[config.mk]
export PLATFORM = asap7
export DESIGN_NAME = psimd_sat_alu
export DESIGN_NICKNAME = d
export VERILOG_FILES = /design/src/rtl/psimd_sat_alu.sv
export SDC_FILE = /design/constraint.sdc
export NUM_CORES = 1
export LEC_CHECK = 0
export BUFFER_PORTS_ARGS = -buffer_cell BUFx2_ASAP7_75t_R
export CAP_MARGIN = 10
export CORE_ASPECT_RATIO = 1.5
export CORE_MARGIN = 1
export CORE_UTILIZATION = 63
export CORNER = BC
export CTS_BUF_LIST = BUFx16f_ASAP7_75t_R
export CTS_CLUSTER_SIZE = 10
export DETAILED_ROUTE_END_ITERATION = 8
export PLACE_DENSITY = 0.87
export SLEW_MARGIN = 20
export SYNTH_ARGS = -nofsm -noshare
export SYNTH_HDL_FRONTEND = slang
export SYNTH_SLANG_ARGS = --single-unit
[constraint.sdc]
# times in ps, capacitances in fF
create_clock -name clk -period 770 [get_ports clk]
set_input_delay 192.5 -clock clk [delete_from_list [all_inputs] [get_ports clk]]
set_output_delay 192.5 -clock clk [all_outputs]
set_load 5 [all_outputs]
[src/rtl/psimd_sat_alu.sv]
// ============================================================================
//  Module      : psimd_sat_alu
//  Description : Two-stage packed-SIMD saturating add/sub unit (uadd/usub/
//                sadd/ssub per lane) with valid/ready flow and sticky status.
//  Revision    : 1.0  initial release
// ============================================================================
`default_nettype none

module psimd_sat_alu #(
  parameter int WIDTH  = 16,
  parameter int LANE_W = 4
) (
  input  logic                      clk,
  input  logic                      rst_n,
  input  logic                      in_valid,
  output logic                      in_ready,
  input  logic [WIDTH-1:0]          in_a,
  input  logic [WIDTH-1:0]          in_b,
  input  logic [1:0]                in_op,
  output logic                      out_valid,
  input  logic                      out_ready,
  output logic [WIDTH-1:0]          out_data,
  output logic [WIDTH/LANE_W-1:0]   out_sat,
  input  logic                      clr_sat,
  output logic                      sat_sticky
);

  localparam int c_NLANE = WIDTH / LANE_W;
  localparam int c_MSB   = LANE_W - 1;

  logic                 r_s1_valid;
  logic [WIDTH-1:0]     r_s1_a;
  logic [WIDTH-1:0]     r_s1_b;
  logic [1:0]           r_s1_op;

  logic                 w_adv1;
  logic                 w_adv2;
  logic                 w_deliver;
  logic [WIDTH-1:0]     w_res;
  logic [c_NLANE-1:0]   w_sat;

  assign w_adv2    = !out_valid || out_ready;
  assign w_adv1    = !r_s1_valid || w_adv2;
  assign in_ready  = w_adv1;
  assign w_deliver = out_valid && out_ready;

  for (genvar i = 0; i < c_NLANE; i++) begin : g_lane
    logic [LANE_W-1:0] w_a;
    logic [LANE_W-1:0] w_b;
    logic [LANE_W:0]   w_sum;
    logic              w_sovf;
    logic [LANE_W-1:0] w_lane_res;
    logic              w_lane_sat;

    assign w_a   = r_s1_a[i*LANE_W +: LANE_W];
    assign w_b   = r_s1_b[i*LANE_W +: LANE_W];
    // The extra top bit is the unsigned carry (add) or borrow (sub).
    assign w_sum = r_s1_op[0] ? ({1'b0, w_a} - {1'b0, w_b})
                              : ({1'b0, w_a} + {1'b0, w_b});
    assign w_sovf = r_s1_op[1]
                  && (r_s1_op[0] ? (w_a[c_MSB] != w_b[c_MSB]) : (w_a[c_MSB] == w_b[c_MSB]))
                  && (w_sum[c_MSB] != w_a[c_MSB]);

    always_comb begin
      w_lane_res = w_sum[LANE_W-1:0];
      w_lane_sat = 1'b0;
      if (!r_s1_op[1] && w_sum[LANE_W]) begin
        w_lane_res = r_s1_op[0] ? {LANE_W{1'b0}} : {LANE_W{1'b1}};
        w_lane_sat = 1'b1;
      end else if (w_sovf) begin
        w_lane_res = w_a[c_MSB] ? {1'b1, {(LANE_W-1){1'b0}}} : {1'b0, {(LANE_W-1){1'b1}}};
        w_lane_sat = 1'b1;
      end
    end

    assign w_res[i*LANE_W +: LANE_W] = w_lane_res;
    assign w_sat[i]                  = w_lane_sat;
  end

  always_ff @(posedge clk or negedge rst_n) begin
    if (!rst_n) begin
      r_s1_valid <= 1'b0;
      r_s1_a     <= '0;
      r_s1_b     <= '0;
      r_s1_op    <= 2'b00;
    end else if (w_adv1) begin
      r_s1_valid <= in_valid;
      if (in_valid) begin
        r_s1_a  <= in_a;
        r_s1_b  <= in_b;
        r_s1_op <= in_op;
      end
    end
  end

  always_ff @(posedge clk or negedge rst_n) begin
    if (!rst_n) begin
      out_valid <= 1'b0;
      out_data  <= '0;
      out_sat   <= '0;
    end else if (w_adv2) begin
      out_valid <= r_s1_valid;
      if (r_s1_valid) begin
        out_data <= w_res;
        out_sat  <= w_sat;
      end
    end
  end

  // A saturating delivery takes priority over a coincident clear.
  always_ff @(posedge clk or negedge rst_n) begin
    if (!rst_n) begin
      sat_sticky <= 1'b0;
    end else if (w_deliver && |out_sat) begin
      sat_sticky <= 1'b1;
    end else if (clr_sat) begin
      sat_sticky <= 1'b0;
    end
  end

endmodule

`default_nettype wire

==> results.sh, run 1 <==
export IMPL_outcome="completed"
export IMPL_drive_above_1_share=0.292
export IMPL_r2r_end="out_data[9]"
export IMPL_wl_m2_um=349
export IMPL_hold_class="reg2reg"
export IMPL_fin_worst_skew_ps=3.22
export IMPL_p_int_uw=392
export IMPL_antennaDiodeCount=0
export IMPL_period_needed_ps=450
export IMPL_setup_viol=0
export IMPL_p_comb_frac=0.479
export IMPL_synth_top_area_share=0.366
export IMPL_nets=581
export IMPL_p_clk_frac=0.255
export IMPL_die_w_um=9.90
export IMPL_setup_ws_ps=320
export IMPL_totalPowerFinal_uw=631
export IMPL_critPathLaunch="out_ready"
export IMPL_grt_pass1_wl_um=1640
export IMPL_port_buffers=61
export IMPL_rrSetupSlack_ps=403
export IMPL_vias=4071
export IMPL_insertion_delay_ps=37
export IMPL_cts_hold_buf=0
export IMPL_clk_pin_slew_worst_paths_ps=8
export IMPL_async_flop_share=1.00
export IMPL_die_area_um2=137
export IMPL_yosys_warnings=1
export IMPL_cts_sink_count=57
export IMPL_syn2layout_area_growth_pct=18.1
export IMPL_yosysMostFrequentCell="DFFASRHQNx1"
export IMPL_crit_type="in2out"
export IMPL_wl_m4_um=94
export IMPL_routedWlPerCell_um=1.56
export IMPL_grt_pass1_vias=3845
export IMPL_drt_iter0_markers=151
export IMPL_rr_startpoint="r_s1_op[0]"
export IMPL_setup_tns_ps=0
export IMPL_rr_worst_depth=12
export IMPL_p_seq_frac=0.266
export IMPL_firstDrtPassIters=4
export IMPL_maxCapViolCount=0
export IMPL_viasPerCell=6.52
export IMPL_wl_m3_um=501
export IMPL_wirelength_um=975
export IMPL_critPathMaxFanout=4
export IMPL_max_slew_margin_rel=0.436
export IMPL_slew_violations=0
export IMPL_max_freq_ghz=2.22
export IMPL_worstHoldStart="out_sat[0]"
export IMPL_required_ps=578
export IMPL_rows=43
export IMPL_root_buffer="BUFx16f"
export IMPL_synthesis_instances=435
export IMPL_track_usage=0.0896
export IMPL_cts_tree="done"
export IMPL_cts_resized=0
export IMPL_synth_cell_type_count=38
export IMPL_max_vdd_ir_drop_uv=3120
export IMPL_powerDensity_nw_per_um2=9060
export IMPL_worst_hold_path_num_cells=1
export IMPL_power_leakage_nw=35.7
export IMPL_finalHoldViolations=0
export IMPL_ys_seq_elements=57
export IMPL_numCtsBuffers=9
export IMPL_fillCellCount=467
export IMPL_post_cts_setup_buffers=0
export IMPL_fin_crit_sh=0.584
export IMPL_grt_remaining_overflow=0
export IMPL_ios=62
export IMPL_gp_congestion=0.523
export IMPL_dp_cells=607
export IMPL_post_synth_top_area_cell="DFFASRHQNx1"
export IMPL_switchingPower_uw=239
export IMPL_die_h_um=13.8
export IMPL_htreeDepth=3
export IMPL_fin_cells=624
export IMPL_synth_common_cells="57 x DFFASRHQNx1, 51 x NOR2x1, 50 x AO21x1"
export IMPL_synthFlopType="DFFASRHQNx1"
export IMPL_cts_buffer_depth=2
export IMPL_dp_hpwl_um=730
export IMPL_tightestPinTransition_ps=181
export IMPL_pre_cts_ws_ps=320
export IMPL_synth_area_per_cell_um2=0.136
export IMPL_rsz0062_at_grt="no"
export IMPL_core_area_um2=90.9
export IMPL_crit_path_end_kind="primary output"
export IMPL_ys_top_cells_by_area="DFFASRHQNx1 37%, NOR2x1 7.6%, AO21x1 7.4%"
export IMPL_syn_area_um2=59.0
export IMPL_min_to="out_sat[0]"
export IMPL_initial_utilization=0.649
export IMPL_start_kind="input pin"
export IMPL_drc_errors=0
export IMPL_grt_max_degree=69
export IMPL_arrival_ps=258
export IMPL_ys_seq_area_frac=0.366
export IMPL_p_sw_frac=0.379
export IMPL_drtAntennaViolNets=0
==> power by group through the flow <==
stage	Sequential, mW	Combinational [mW]	Clock [mW]
6_report	0.168	0.302	0.161
3_5_place_dp	0.170	0.301	0
2_1_floorplan	0.159	0.272	0
4_1_cts	0.168	0.301	0.162
3_3_place_gp	0.169	0.296	0
5_1_grt	0.170	0.315	0.166
==> worst max-delay path by stage <==
stage / endpoint / slack, ps / cells past startpoint
after floorplan: in_ready / 345 / 2
final: in_ready / 320 / 3
after detailed placement: in_ready / 320 / 3
after global placement: in_ready / 321 / 3
after global routing: in_ready / 319 / 3
after CTS: in_ready / 320 / 3
==> per-stage QoR <==
step	cell area (µm²)	hold slack, ps	utilization
4_1_cts	69.1	39.5	0.760
3_3_place_gp	65.8	38.7	0.724
5_1_grt	69.6	40.3	0.766
3_5_place_dp	65.8	39.3	0.724
6_report	69.6	39.6	0.766
2_1_floorplan	61.4	37.3	-
==> layout make-up <==
cell class	count	area [µm²]	area share
clock inverter	6	0.365	0.00523
clock buffer	9	2.89	0.0415
tap	86	2.51	0.0360
inverter	46	2.04	0.0293
tie	57	2.49	0.0358
timing repair buffer	64	5.12	0.0735
multi-input combinational	299	32.6	0.468
sequential	57	21.6	0.310
==> cells in the final DEF (no fill, tap or decap), types with 2 or more instances in the layout <==
cell,count
BUFx2,61
DFFASRHQNx1,57
TIEHIx1,57
NOR2x1,51
AO21x1,50
INVx1,44
NAND2x1,35
XNOR2x2,26
AND2x2,15
AND3x1,12
OA211x2,11
OA21x2,10
AO221x1,10
OAI21x1,10
BUFx16f,10
FAx1,8
OR3x1,7
INVx2,7
AND4x1,7
OR2x2,6
AOI21x1,6
NOR3x1,4
OR4x1,4
AO22x1,4
AOI211x1,3
NAND3x1,3
OAI22x1,3
XOR2x2,2
OR5x1,2
AOI221x1,2
OA33x2,2
OA22x2,2
==> critical path: stages <==
cell and delay, ps:
BUFx2 15, OR3x1 26, BUFx2 22
==> cell families (layout without fill, tap and decap cells) <==
| logic type | after synthesis | count (layout) | synth area share |
|---|---|---|---|
| AND/OR/NAND/NOR | 148 | 148 | 0.233 |
| flip-flops | 57 | 57 | 0.366 |
| XOR/XNOR | 28 | 28 | 0.0761 |
| AO/OA/AOI/OAI | 115 | 115 | 0.216 |
| other | 1 | 57 | 0.000742 |
| buffers and inverters | 78 | 125 | 0.0799 |
| adder cells (fa/ha/maj) | 8 | 8 | 0.0277 |
==> metal layers <==
metal	part of all wire	track usage	up-vias
M1	-	-	1579
M2	0.36	0.193	2229
M3	0.51	0.184	231
M4	0.096	0.0322	32
M5	0.031	0.0309	0
M6	0	0	0
M7	0	0	-
==> registers in the layout (all words and copies together), names as in the netlist <==
register    cells
out_data       16
out_sat         4
out_valid       1
r_s1_a         16
r_s1_b         16
r_s1_op         2
r_s1_valid      1
sat_sticky      1
No activity file was read; power rests on OpenSTA's default activity.
==> inputs of run 2 (changes only) <==
--- a/config.mk
+++ b/config.mk
@@ -5,16 +5,17 @@
 export SDC_FILE = /design/constraint.sdc
 export NUM_CORES = 1
 export LEC_CHECK = 0
+export ABC_AREA = 1
 export BUFFER_PORTS_ARGS = -buffer_cell BUFx2_ASAP7_75t_R
 export CAP_MARGIN = 10
 export CORE_ASPECT_RATIO = 1.5
 export CORE_MARGIN = 1
-export CORE_UTILIZATION = 63
+export CORE_UTILIZATION = 59
 export CORNER = BC
 export CTS_BUF_LIST = BUFx16f_ASAP7_75t_R
 export CTS_CLUSTER_SIZE = 10
 export DETAILED_ROUTE_END_ITERATION = 8
-export PLACE_DENSITY = 0.87
+export PLACE_DENSITY = 0.83
 export SLEW_MARGIN = 20
 export SYNTH_ARGS = -nofsm -noshare
 export SYNTH_HDL_FRONTEND = slang
==> constraint.sdc (replaced) <==
# times in ps, capacitances in fF
create_clock -name clk -period 415 [get_ports clk]
set_input_delay 103.75 -clock clk [delete_from_list [all_inputs] [get_ports clk]]
set_output_delay 103.75 -clock clk [all_outputs]
set_load 5 [all_outputs]
==> results.sh, run 2 <==
export IMPL_pre_cts_ws_ps=112
export IMPL_synth_cell_type_count=32
export IMPL_port_buffers=61
export IMPL_setup_viol=0
export IMPL_rows=45
export IMPL_setup_tns_ps=0
export IMPL_die_area_um2=148
export IMPL_drive_above_1_share=0.249
export IMPL_cts_hold_buf=0
export IMPL_synthFlopType="DFFASRHQNx1"
export IMPL_hold_class="reg2reg"
export IMPL_post_cts_setup_buffers=0
export IMPL_ys_top_cells_by_area="DFFASRHQNx1 36%, OAI21x1 8.3%, NAND2x1 8.1%"
export IMPL_die_w_um=10.3
export IMPL_period_needed_ps=311
export IMPL_max_slew_margin_rel=0.409
export IMPL_final_cell_mix="66 x INVx1, 61 x BUFx2, 57 x DFFASRHQNx1, 57 x TIEHIx1, 56 x NAND2x1"
export IMPL_grt_remaining_overflow=0
export IMPL_grt_max_degree=58
export IMPL_cts_sink_count=57
export IMPL_dp_cells=649
export IMPL_clk_pin_slew_worst_paths_ps=8
export IMPL_routedWlPerCell_um=1.54
export IMPL_critPathSlowestCell="DFFASRHQNx1"
export IMPL_cts_resized=0
export IMPL_cts_buffer_depth=2
export IMPL_synth_top_area_share=0.357
export IMPL_crit_type="reg2reg"
export IMPL_critPathMaxFanout=6
export IMPL_max_freq_ghz=3.22
export IMPL_htreeDepth=3
export IMPL_ys_seq_area_frac=0.357
export IMPL_setup_ws_ps=104
export IMPL_totalPowerFinal_mw=1.18
export IMPL_cp_num_buf_inv=1
export IMPL_syn_area_um2=60.5
export IMPL_layout_commonest_cell="INVx1"
export IMPL_tightestPinTransition_ps=189
export IMPL_worstHoldStart="out_valid"
export IMPL_path_cells="AND2x2 > NOR2x1 > OAI21x1 > OA21x2 > FAx1 > OR2x2 > OAI21x1 > NAND2x1 > INVx1 > NAND2x1 > AOI21x1 > OAI21x1 > NAND2x1 > AOI21x1"
export IMPL_slowest_delay_ps=58
export IMPL_fin_crit_sh=0.749
export IMPL_max_vdd_ir_drop_uv=4750
export IMPL_synthesis_instances=461
export IMPL_crit_path_end_kind="flip-flop"
export IMPL_powerDensity_nw_per_um2=16500
export IMPL_wirelength_um=1020
export IMPL_cp_top_family="simple AND/OR/NAND/NOR gates"
export IMPL_drt_iter0_markers=77
export IMPL_holdWs_ps=43.1
export IMPL_rr_startpoint="r_s1_b[8]"
export IMPL_arrival_ps=331
export IMPL_outcome="completed"
export IMPL_power_leakage_nw=36.6
export IMPL_syn2layout_area_growth_pct=18.4
export IMPL_core_area_um2=99.7
export IMPL_dp_hpwl_um=809
export IMPL_required_ps=435
export IMPL_vias=4082
export IMPL_die_h_um=14.4
export IMPL_final_util=0.718
export IMPL_insertion_delay_ps=38
export IMPL_drtAntennaViolNets=0
export IMPL_numCtsBuffers=9
export IMPL_grt_pass1_wl_um=1760
export IMPL_viasPerCell=6.15
export IMPL_maxCapViolCount=0
export IMPL_critPathLaunch="r_s1_b[8]"
export IMPL_fin_cells=664
export IMPL_initial_utilization=0.606
export IMPL_synth_area_per_cell_um2=0.131
export IMPL_largestRegisters="out_data (16), r_s1_a (16), r_s1_b (16)"
export IMPL_synth_common_cells="65 x INVx1, 57 x DFFASRHQNx1, 56 x NAND2x1"
export IMPL_nets=617
export IMPL_yosysMostFrequentCell="INVx1"
export IMPL_drc_errors=0
export IMPL_slew_violations=0
export IMPL_place_area_um2=68.4
export IMPL_root_buffer="BUFx16f"
export IMPL_grt_pass1_vias=3958
export IMPL_ios=62
export IMPL_firstDrtPassIters=4
export IMPL_ys_seq_elements=57
export IMPL_antennaDiodeCount=0
export IMPL_post_synth_top_area_cell="DFFASRHQNx1"
export IMPL_rsz0062_at_grt="no"
export IMPL_track_usage=0.0902
export IMPL_async_flop_share=1.00
export IMPL_yosys_warnings=1
export IMPL_start_kind="flip-flop"
export IMPL_cts_tree="done"
export IMPL_final_area_um2=71.6
export IMPL_finalHoldViolations=0
export IMPL_fin_worst_skew_ps=3.26
export IMPL_gp_congestion=0.539
run 2: cell families (layout without fill, tap and decap cells):
family	Yosys count	after routing	synth area share
other	1	57	0.000723
adder cells (fa/ha/maj)	8	8	0.0270
AO/OA/AOI/OAI	137	137	0.248
buffers and inverters	90	147	0.0817
XOR/XNOR	16	16	0.0424
AND/OR/NAND/NOR	152	152	0.243
flip-flops	57	57	0.357
run 2: final cells by class:
| cell class | count | area (µm²) |
|---|---|---|
| clock buffer | 9 | 2.89 |
| clock inverter | 6 | 0.350 |
| fill | 561 | 28.1 |
| inverter | 67 | 2.97 |
| multi-input combinational | 313 | 33.9 |
| sequential | 57 | 21.6 |
| tap | 90 | 2.62 |
| tie | 57 | 2.49 |
| timing repair buffer | 65 | 4.80 |
run 2: where the power goes:
group | total (mW) | internal [mW] | switching, mW
combinational | 0.577 | 0.227 | 0.350
clock | 0.299 | 0.201 | 0.0989
sequential | 0.308 | 0.264 | 0.0445
total | 1.18 | 0.691 | 0.494
run 2: metal layers:
layer | global-route usage | up-vias | routed length [µm]
M1 | - | 1627 | -
M2 | 0.187 | 2223 | 351
M3 | 0.195 | 200 | 554
M4 | 0.0262 | 32 | 86
M5 | 0.0307 | 0 | 30
M6 | 0 | 0 | 0
M7 | 0 | - | 0
run 2: worst paths after layout:
check	end	slack, ps	cells after the start
worst min register to register	out_valid	43	1
worst max register to register	out_data[8]	104	14
max in group asynchronous	r_s1_a[8]	273	1
worst max-delay path	out_data[8]	104	14
worst min-delay path	out_valid	43	1
min in group asynchronous	out_data[6]	106	1
